===== src/rtl/cover_toggle_collector_pkg.sv =====
// Shared types and helpers for the toggle-cover collector.
package cover_pkg;
   localparam int COVER_IDX_W = 64;
   localparam int POP_MAX_W   = 1024;

   typedef logic [COVER_IDX_W-1:0] cover_idx_t;
   typedef enum logic {EMPTY = 1'b0, FULL = 1'b1} out_state_t;

   // Callers zero-extend their vector to POP_MAX_W; 11 bits hold a count of 1024.
   function automatic logic [10:0] popcount(input logic [POP_MAX_W-1:0] v);
      logic [10:0] n;
      n = '0;
      for (int i = 0; i < POP_MAX_W; i++) n = n + 11'(v[i]);
      return n;
   endfunction
endpackage


===== src/rtl/cover_toggle_collector_if.sv =====
// Valid/ready stream of global cover indices.
interface cover_toggle_collector_if;
   import cover_pkg::*;
   logic       out_valid;
   logic       out_ready;
   cover_idx_t out_index;

   modport master (output out_valid, output out_index, input out_ready);
   modport slave  (input out_valid, input out_index, output out_ready);
endinterface


===== src/rtl/cover_toggle_collector_prio_enc.sv =====
// Combinational lowest-set-bit finder.
module cover_prio_enc #(
   parameter  int WIDTH = 120,
   localparam int IDX_W = (WIDTH > 1) ? $clog2(WIDTH) : 1
) (
   input  logic [WIDTH-1:0] in,
   output logic [IDX_W-1:0] idx,
   output logic             found
);
   // Scan downward so the lowest set bit is the last one written.
   always_comb begin
      idx   = '0;
      found = 1'b0;
      for (int i = WIDTH - 1; i >= 0; i--) begin
         if (in[i]) begin
            idx   = IDX_W'(i);
            found = 1'b1;
         end
      end
   end
endmodule


===== src/rtl/cover_toggle_collector.sv =====
// Sticky toggle-cover bitmap; streams each first hit once as a global index.
module cover_toggle_collector
   import cover_pkg::*;
#(
   parameter  int WIDTH       = 120,
   parameter  int COVER_INDEX = 0,
   parameter  int COVER_TOTAL = 28338,
   localparam int CNT_W       = $clog2(WIDTH + 1)
) (
   input  logic                       gbl_clk,
   input  logic                       reset,
   input  logic [WIDTH-1:0]           valid,
   input  logic                       en,
   input  logic                       clear,
   cover_toggle_collector_if.master   out_if,
   output logic [CNT_W-1:0]           hit_count,
   output logic                       all_hit
);
   localparam int IDX_W = (WIDTH > 1) ? $clog2(WIDTH) : 1;

   generate
      if (WIDTH < 1 || WIDTH > POP_MAX_W || COVER_INDEX + WIDTH > COVER_TOTAL) begin : g_bad_cfg
         $error("cover_toggle_collector: group range exceeds COVER_TOTAL or bad WIDTH");
      end
   endgenerate

   logic [WIDTH-1:0] hit, pending, new_hits, load_mask;
   logic [IDX_W-1:0] lo_idx;
   logic             lo_found;
   logic             load;
   out_state_t       state, state_nxt;
   cover_idx_t       idx_r;
   logic [CNT_W-1:0] cnt;

   cover_prio_enc #(.WIDTH(WIDTH)) u_prio (
      .in    (pending),
      .idx   (lo_idx),
      .found (lo_found)
   );

   assign new_hits  = (en && !clear) ? (valid & ~hit) : '0;
   assign load_mask = load ? (WIDTH'(1) << lo_idx) : '0;

   // Clear wipes pending, so no load is taken in a clear cycle; a held beat still completes.
   always_comb begin
      state_nxt = state;
      load      = 1'b0;
      case (state)
         EMPTY: if (lo_found && !clear) begin
            load      = 1'b1;
            state_nxt = FULL;
         end
         FULL: if (out_if.out_ready) begin
            if (lo_found && !clear) load = 1'b1;
            else                    state_nxt = EMPTY;
         end
         default: state_nxt = EMPTY;
      endcase
   end

   always_ff @(posedge gbl_clk) begin
      if (!reset) state <= EMPTY;
      else        state <= state_nxt;
   end

   always_ff @(posedge gbl_clk) begin
      if (!reset) begin
         hit     <= '0;
         pending <= '0;
         cnt     <= '0;
         idx_r   <= '0;
      end else begin
         if (clear) begin
            hit     <= '0;
            pending <= '0;
            cnt     <= '0;
         end else begin
            hit     <= hit | new_hits;
            pending <= (pending & ~load_mask) | new_hits;
            cnt     <= cnt + CNT_W'(popcount(POP_MAX_W'(new_hits)));
         end
         if (load) idx_r <= cover_idx_t'(COVER_INDEX) + cover_idx_t'(lo_idx);
      end
   end

   assign out_if.out_valid = (state == FULL);
   assign out_if.out_index = idx_r;
   assign hit_count        = cnt;
   assign all_hit          = (cnt == CNT_W'(WIDTH));
endmodule

===== src/flat_wrapper.sv =====
// flat-port wrapper written by rule: the top's interface ports become plain ports
module cover_toggle_collector_flat import cover_pkg::*;
#(
   parameter  int WIDTH       = 120,
   parameter  int COVER_INDEX = 0,
   parameter  int COVER_TOTAL = 28338,
   localparam int CNT_W       = $clog2(WIDTH + 1)
)
  (gbl_clk, reset, valid, en, clear, hit_count, all_hit, out_if_out_valid, out_if_out_index, out_if_out_ready);
  cover_toggle_collector_if out_if_i ();
  input  logic gbl_clk;
  input  logic reset;
  input  logic [WIDTH-1:0] valid;
  input  logic en;
  input  logic clear;
  output logic [CNT_W-1:0] hit_count;
  output logic all_hit;
  output wire logic [$bits(out_if_i.out_valid)-1:0] out_if_out_valid;
  output wire logic [$bits(out_if_i.out_index)-1:0] out_if_out_index;
  input wire logic [$bits(out_if_i.out_ready)-1:0] out_if_out_ready;
  assign out_if_out_valid = out_if_i.out_valid;
  assign out_if_out_index = out_if_i.out_index;
  assign out_if_i.out_ready = out_if_out_ready;
  cover_toggle_collector #(.WIDTH(WIDTH), .COVER_INDEX(COVER_INDEX), .COVER_TOTAL(COVER_TOTAL)) u_core (.gbl_clk(gbl_clk), .reset(reset), .valid(valid), .en(en), .clear(clear), .out_if(out_if_i), .hit_count(hit_count), .all_hit(all_hit));
endmodule

===== config.mk =====
export PLATFORM = ihp-sg13g2
export DESIGN_NAME = cover_toggle_collector_flat
export DESIGN_NICKNAME = d
export VERILOG_FILES = /design/src/rtl/cover_toggle_collector_pkg.sv /design/src/rtl/cover_toggle_collector_if.sv /design/src/rtl/cover_toggle_collector_prio_enc.sv /design/src/rtl/cover_toggle_collector.sv /design/src/flat_wrapper.sv
export SDC_FILE = /design/constraint.sdc
export NUM_CORES = 1
export LEC_CHECK = 0
export BUFFER_PORTS_ARGS = -buffer_cell sg13g2_buf_1
export CORE_UTILIZATION = 50
export DETAILED_ROUTE_END_ITERATION = 10
export PLACE_DENSITY = 0.79
export SKIP_LAST_GASP = 1
export SYNTH_ARGS = -nofsm -noshare
export SYNTH_HDL_FRONTEND = slang
export SYNTH_SLANG_ARGS = --single-unit

===== constraint.sdc =====
create_clock -name gbl_clk -period 6.5 [get_ports gbl_clk]
set_clock_uncertainty 0.2 [all_clocks]
set_input_delay 1.3 -clock gbl_clk [delete_from_list [all_inputs] [get_ports gbl_clk]]
set_output_delay 1.3 -clock gbl_clk [all_outputs]
set_load 0.05 [all_outputs]

==> results.py, run 1 <==
metrics = {
    "outcome": {
        "outcome": "finished clean",
    },
    "synthesis": {
        "synthFlopType": "dfrbpq_1",
        "synth_top_area_frac": 0.348,
        "synth_area_sq_um": 35900,
        "yosysSeqAreaShare": 0.348,
        "synthTopCellsByCount": "a21oi_1 (359), nor2_1 (291), o21ai_1 (273)",
        "syn_inst": 2735,
        "synth_cell_type_count": 38,
        "avgSynthCellArea_sq_um": 13.1,
        "synth_most_common_cell": "a21oi_1",
        "synth.area.top_cells": "dfrbpq_1 (35%), a21oi_1 (9.1%), o21ai_1 (6.9%)",
        "synth_largest_area_cell": "dfrbpq_1",
        "ys_ff_latch": 255,
        "yosysWarnings": 1,
    },
    "cells_and_area": {
        "fin_util": 0.555,
        "layout-drive-gt1-share": 0.0239,
        "register_area_sq_um": 12500,
        "multi_input_area_sq_um": 20400,
        "insertedDiodeCount": 0,
        "final_nets": 3176,
        "fill_cells": 4055,
        "syn2layout_area_growth_pct": 9.22,
    },
    "route": {
        "vias_per_cell": 6.44,
        "antenna_left": 0,
        "drc": 0,
        "wirelength_um": 85400,
        "drtIter0Drc": 1567,
        "dr.pass1.iters": 5,
        "via_count": 19700,
        "wl_per_cell_um": 28.0,
    },
    "setup_path": {
        "cp_cell_sequence": "buf_1 > nand2b_1 > buf_1 > nor3_1 > nor2_1 > xnor2_1 > a221oi_1 > a22oi_1 > nor2_1 > xnor2_1 > nand3_1 > and3_1 > o21ai_1 > nand4_1 > and4_1 > nor4_2 > nand3_1 > nand3_1 > nor2b_2 > a21o_1 > a21oi_2 > or3_1 > a21oi_1",
        "crit_path_end_kind": "register",
        "critPathRequiredTime_ns": 6.48,
        "arrival_ns": 5.81,
        "start_kind": "input pin",
        "cpPeakStageDelay_ns": 0.40,
        "path_common_cell": "nand3_1",
        "crit_type": "in -> reg",
        "cp_max_fo": 8,
        "worstReg2RegEnd": "u_core.hit_count[5]",
        "cp.buffers_inverters": 2,
        "r2r_cells": 21,
        "cp_top_family": "simple AND/OR/NAND/NOR gates",
        "ff2ff_setup_slack_ns": 1.97,
        "crit_slowest_cell": "a221oi_1",
        "r2r_start": "u_core.hit[70]",
    },
    "timing": {
        "hold_slack_ns": 0.0771,
        "rsz0062_at_grt": "false",
        "setup_tns_ns": 0,
        "drv_slew": 0,
        "period_needed_ns": 5.83,
        "setup-violations-final": 0,
        "fmax_mhz": 172,
        "slew-limit-headroom": 0.752,
        "drv_fanout": 0,
        "tightestPinTransition_ns": 0.621,
        "hold_viol": 0,
        "post-route-period-util": 0.896,
    },
    "placed_design": {
        "dp_hpwl_um": 71000,
        "io_buffers": 140,
        "gp_congestion": 0.509,
    },
    "floorplanning": {
        "die_y_um": 303,
        "dieWidth_um": 303,
        "start_util": 0.508,
        "rows": 70,
        "tap_cells": 0,
        "core_sq_um": 70700,
        "io_pins": 198,
        "die-area_sq_um": 91800,
    },
    "global_routing": {
        "grt_pass1_wl_um": 130000,
        "antenna_found_initial": 0,
        "grt_pass1_vias": 18700,
        "grt_use_total": 0.119,
        "grt_overflow_total": 0,
        "grt_max_degree": 9,
    },
    "run": {
        "cap_violations": 0,
    },
    "clock_network": {
        "cts_buffers": 41,
        "htreeDepth": 3,
        "cts_root_buf": "buf_8",
        "hold_buffers": 0,
        "clk_pin_slew_ns": 0.03,
        "postCtsSetupBuffers": 0,
        "cts_resized": 0,
        "cts_tree": "done",
        "clkLatencyLatePin_ns": 0.31,
        "clkSinkCount": 255,
        "clk_path_buf_depth": 3,
    },
    "pwr": {
        "total_power_mw": 5.28,
        "powerDensity_nw_per_um2": 135,
        "peakVddDrop_mv": 6.56,
        "p_leak_nw": 2130,
    },
    "min_path": {
        "hp-class": "reg -> reg",
        "hold_depth": 2,
        "hold_end": "u_core.hit[73]",
        "hold_start": "u_core.hit[73]",
    },
}
## flip-flops by register name, summed over array words and instances (netlist names)
register,count
u_core.hit,120
u_core.out_if.out_valid,1
u_core.out_if.out_index,7
u_core.pending,120
u_core.hit_count,7
## routing by layer
| layer | share of wire | up-vias | track usage | routed length [um] |
|---|---|---|---|---|
| Metal5 | 0.0026 | - | 0 | 219 |
| Metal4 | 0.059 | 27 | 0.00489 | 5020 |
| Metal3 | 0.44 | 886 | 0.186 | 37600 |
| Metal2 | 0.50 | 9068 | 0.295 | 42600 |
| Metal1 | - | 9674 | - | - |
## stage by stage
stage | area (sq um) | std cells | setup slack, ns
after floorplan | 38200 | 3045 | 1.91
after global placement | 37600 | 3008 | 0.739
after detailed placement | 37600 | 3008 | 0.553
after CTS | 39200 | 3050 | 0.886
after global routing | 39200 | 3050 | 0.415
final | 39200 | 3050 | 0.673
## worst min-delay path, cell delays in order (launching register included)
cell and delay, ns:
dfrbpq_1 0.17, a21oi_1 0.04, nor2_1 0.03
## where the power goes
part           internal [mW]  switching (mW)  total (mW)
sequential              2.20          0.0316        2.23
combinational          0.648            1.11        1.76
clock                  0.817           0.476        1.29
## cell usage in the layout (no fill, tap or decap), types with 66 or more instances in the layout
master    instances
or2_1            66
tiehi           255
nand3_1          73
xnor2_1         159
buf_1           255
nor3_1           87
dfrbpq_1        255
nand2_1         218
o21ai_1         273
a21oi_1         359
inv_1           107
nor2b_1          84
nor2_1          291
## cells by family after synthesis
family          count (synthesis)  synth area share
other cells                     2          0.000404
simple gates                 1095             0.267
buf+inv                       399            0.0848
xor+xnor                      214            0.0865
flops                         255             0.348
compound gates                735             0.196
mux                            35            0.0177
## how the worst max path moves through the flow
| stage | depth (start not counted) | slack, ns | end | start |
|---|---|---|---|---|
| after global routing | 23 | 0.42 | u_core.hit_count[5] | en |
| after detailed placement | 23 | 0.55 | u_core.hit_count[5] | en |
| after global placement | 22 | 0.74 | u_core.hit_count[6] | en |
| after floorplan | 23 | 1.91 | u_core.hit_count[6] | valid[38] |
| after CTS | 23 | 0.89 | u_core.hit_count[5] | en |
| final | 23 | 0.67 | u_core.hit_count[5] | en |
## cell type report
cell class / count / share of cell area
multi-input cells: 2079 / 0.519
flip-flops and latches: 255 / 0.318
tie cells: 312 / 0.0577
repair buffers: 256 / 0.0474
clock buffers: 41 / 0.0424
inverters: 106 / 0.0147
clock inverters: 1 / 0.000139
Note: power is estimated with default switching activity, not from simulation.
==> inputs of run 2 (changes only) <==
--- a/config.mk
+++ b/config.mk
@@ -6,9 +6,11 @@
 export NUM_CORES = 1
 export LEC_CHECK = 0
 export BUFFER_PORTS_ARGS = -buffer_cell sg13g2_buf_1
+export CORE_MARGIN = 22
 export CORE_UTILIZATION = 50
 export DETAILED_ROUTE_END_ITERATION = 10
 export PLACE_DENSITY = 0.79
+export RECOVER_POWER = 25
 export SKIP_LAST_GASP = 1
 export SYNTH_ARGS = -nofsm -noshare
 export SYNTH_HDL_FRONTEND = slang
==> results.py, run 2 (synthesis gave the netlist of run 1 again) <==
metrics = {
    "cells_and_area": {
        "multi_input_area_sq_um": 20400,
        "reg_top3": "u_core.hit: 120 flops, u_core.pending: 120 flops",
        "syn2layout_area_growth_pct": 9.17,
        "final_cell_area_sq_um": 39200,
        "register_area_sq_um": 12500,
        "layout-drive-gt1-share": 0.0240,
        "final_nets": 3174,
        "final_cell_mix": "a21oi_1 (359), nor2_1 (291), o21ai_1 (273), dfrbpq_1 (255), tiehi (255)",
        "insertedDiodeCount": 0,
        "instances_no_fill": 3048,
        "fill_cells": 4034,
        "final_common_cell": "a21oi_1",
    },
    "outcome": {
        "outcome": "finished clean",
    },
    "placed_design": {
        "dp_hpwl_um": 72800,
        "io_buffers": 140,
        "preCtsSetupSlack_ns": 0.659,
        "place_area_sq_um": 37500,
        "gp_congestion": 0.534,
        "dp_cells": 3006,
    },
    "timing": {
        "layout_setup_ws_ns": 0.751,
        "slew-limit-headroom": 0.782,
        "drv_fanout": 0,
        "period_needed_ns": 5.75,
        "setup-violations-final": 0,
        "hold_viol": 0,
        "tightestPinTransition_ns": 0.547,
        "setup_tns_ns": 0,
        "rsz0062_at_grt": "false",
        "post-route-period-util": 0.884,
        "hold_slack_ns": 0.0783,
        "drv_slew": 0,
        "fmax_mhz": 174,
    },
    "clock_network": {
        "cts_resized": 0,
        "postCtsSetupBuffers": 0,
        "clk_path_buf_depth": 3,
        "htreeDepth": 3,
        "clkLatencyLatePin_ns": 0.32,
        "cts_buffers": 41,
        "clkSinkCount": 255,
        "clk_pin_slew_ns": 0.03,
        "cts_root_buf": "buf_8",
        "cts_tree": "done",
        "hold_buffers": 0,
    },
    "floorplanning": {
        "die-area_sq_um": 97400,
        "tap_cells": 0,
        "io_pins": 198,
        "core_sq_um": 70900,
        "die_y_um": 312,
        "rows": 70,
        "start_util": 0.507,
        "dieWidth_um": 312,
    },
    "setup_path": {
        "cp.buffers_inverters": 5,
        "cp_top_family": "simple AND/OR/NAND/NOR gates",
        "crit_type": "in -> reg",
        "cp_cell_sequence": "buf_1 > nor2b_1 > buf_1 > buf_1 > buf_1 > buf_1 > nand3b_1 > xor2_1 > and2_1 > o21ai_1 > mux2_1 > nand4_1 > or3_1 > a221oi_1 > nor3_1 > nor4_1 > nor4_2 > o21ai_1 > nand2_1 > o21ai_1 > a221oi_1 > nor3_1 > nand2b_1",
        "arrival_ns": 5.74,
        "cpPeakStageDelay_ns": 0.41,
        "crit_slowest_cell": "nand3b_1",
        "critPathRequiredTime_ns": 6.49,
        "path_common_cell": "buf_1",
        "crit_path_end_kind": "register",
        "cp_max_fo": 8,
        "start_kind": "input pin",
        "ff2ff_setup_slack_ns": 1.91,
    },
    "pwr": {
        "powerDensity_nw_per_um2": 135,
        "peakVddDrop_mv": 6.20,
        "p_leak_nw": 2140,
    },
    "global_routing": {
        "antenna_found_initial": 0,
        "grt_pass1_vias": 18700,
        "grt_overflow_total": 0,
        "grt_use_total": 0.115,
        "grt_max_degree": 9,
        "grt_pass1_wl_um": 132000,
    },
    "route": {
        "via_count": 19800,
        "wirelength_um": 88100,
        "drtIter0Drc": 1379,
        "antenna_left": 0,
        "dr.pass1.iters": 5,
        "vias_per_cell": 6.48,
        "drc": 0,
        "wl_per_cell_um": 28.9,
    },
    "run": {
        "cap_violations": 0,
    },
    "min_path": {
        "hp-class": "reg -> reg",
    },
}
-- run 2: changes by cell type in the layout (fill, tap and decap cells not counted) --
cell,delta
nor2b_2,-1
buf_1,-3
buf_2,+1
nor2b_1,+1
-- run 2: stage by stage --
stage | total power, mW | util
2_1_floorplan | 3.66 | -
3_3_place_gp | 3.90 | 0.530
3_5_place_dp | 3.96 | 0.530
4_1_cts | 5.25 | 0.553
5_1_grt | 5.50 | 0.553
6_report | 5.29 | 0.553
-- run 2: final cells by class --
| cell class | count | share of cell area |
|---|---|---|
| repair buffers | 254 | 0.0471 |
| clock inverters | 1 | 0.000139 |
| tie cells | 312 | 0.0577 |
| flip-flops and latches | 255 | 0.319 |
| inverters | 106 | 0.0147 |
| clock buffers | 41 | 0.0424 |
| multi-input cells | 2079 | 0.519 |
-- run 2: final timing paths --
path / from / to / cells after the start
max: en / u_core.hit_count[6] / 23
max reg2reg: u_core.hit[80] / u_core.hit_count[6] / 20
min: u_core.hit[114] / u_core.hit[114] / 2
min reg2reg: u_core.hit[114] / u_core.hit[114] / 2
-- run 2: per-layer routing --
| metal | up-vias | wire length, um | global-route usage |
|---|---|---|---|
| Metal1 | 9668 | - | - |
| Metal2 | 9133 | 43100 | 0.279 |
| Metal3 | 940 | 39100 | 0.183 |
| Metal4 | 15 | 5830 | 0.00640 |
| Metal5 | - | 184 | 0.000526 |
-- run 2: worst reg2reg max path, stage by stage, from the launching register on --
cell and delay [ns]:
dfrbpq_1 0.18, nor2b_2 0.12, xnor2_1 0.13, xnor2_1 0.31, xnor2_1 0.34, mux2_1 0.25
o21ai_1 0.40, nand3_1 0.22, mux2_1 0.18, a221oi_1 0.26, xnor2_1 0.16, xnor2_1 0.29
xor2_1 0.19, nor4_1 0.21, nor4_2 0.12, o21ai_1 0.12, nand2_1 0.15, o21ai_1 0.24
a221oi_1 0.17, nor3_1 0.14, nand2b_1 0.09
-- run 2: power breakdown --
part	switching (mW)	internal (mW)
registers	0.0311	2.20
logic	1.12	0.647
clock network	0.479	0.816
total	1.63	3.66
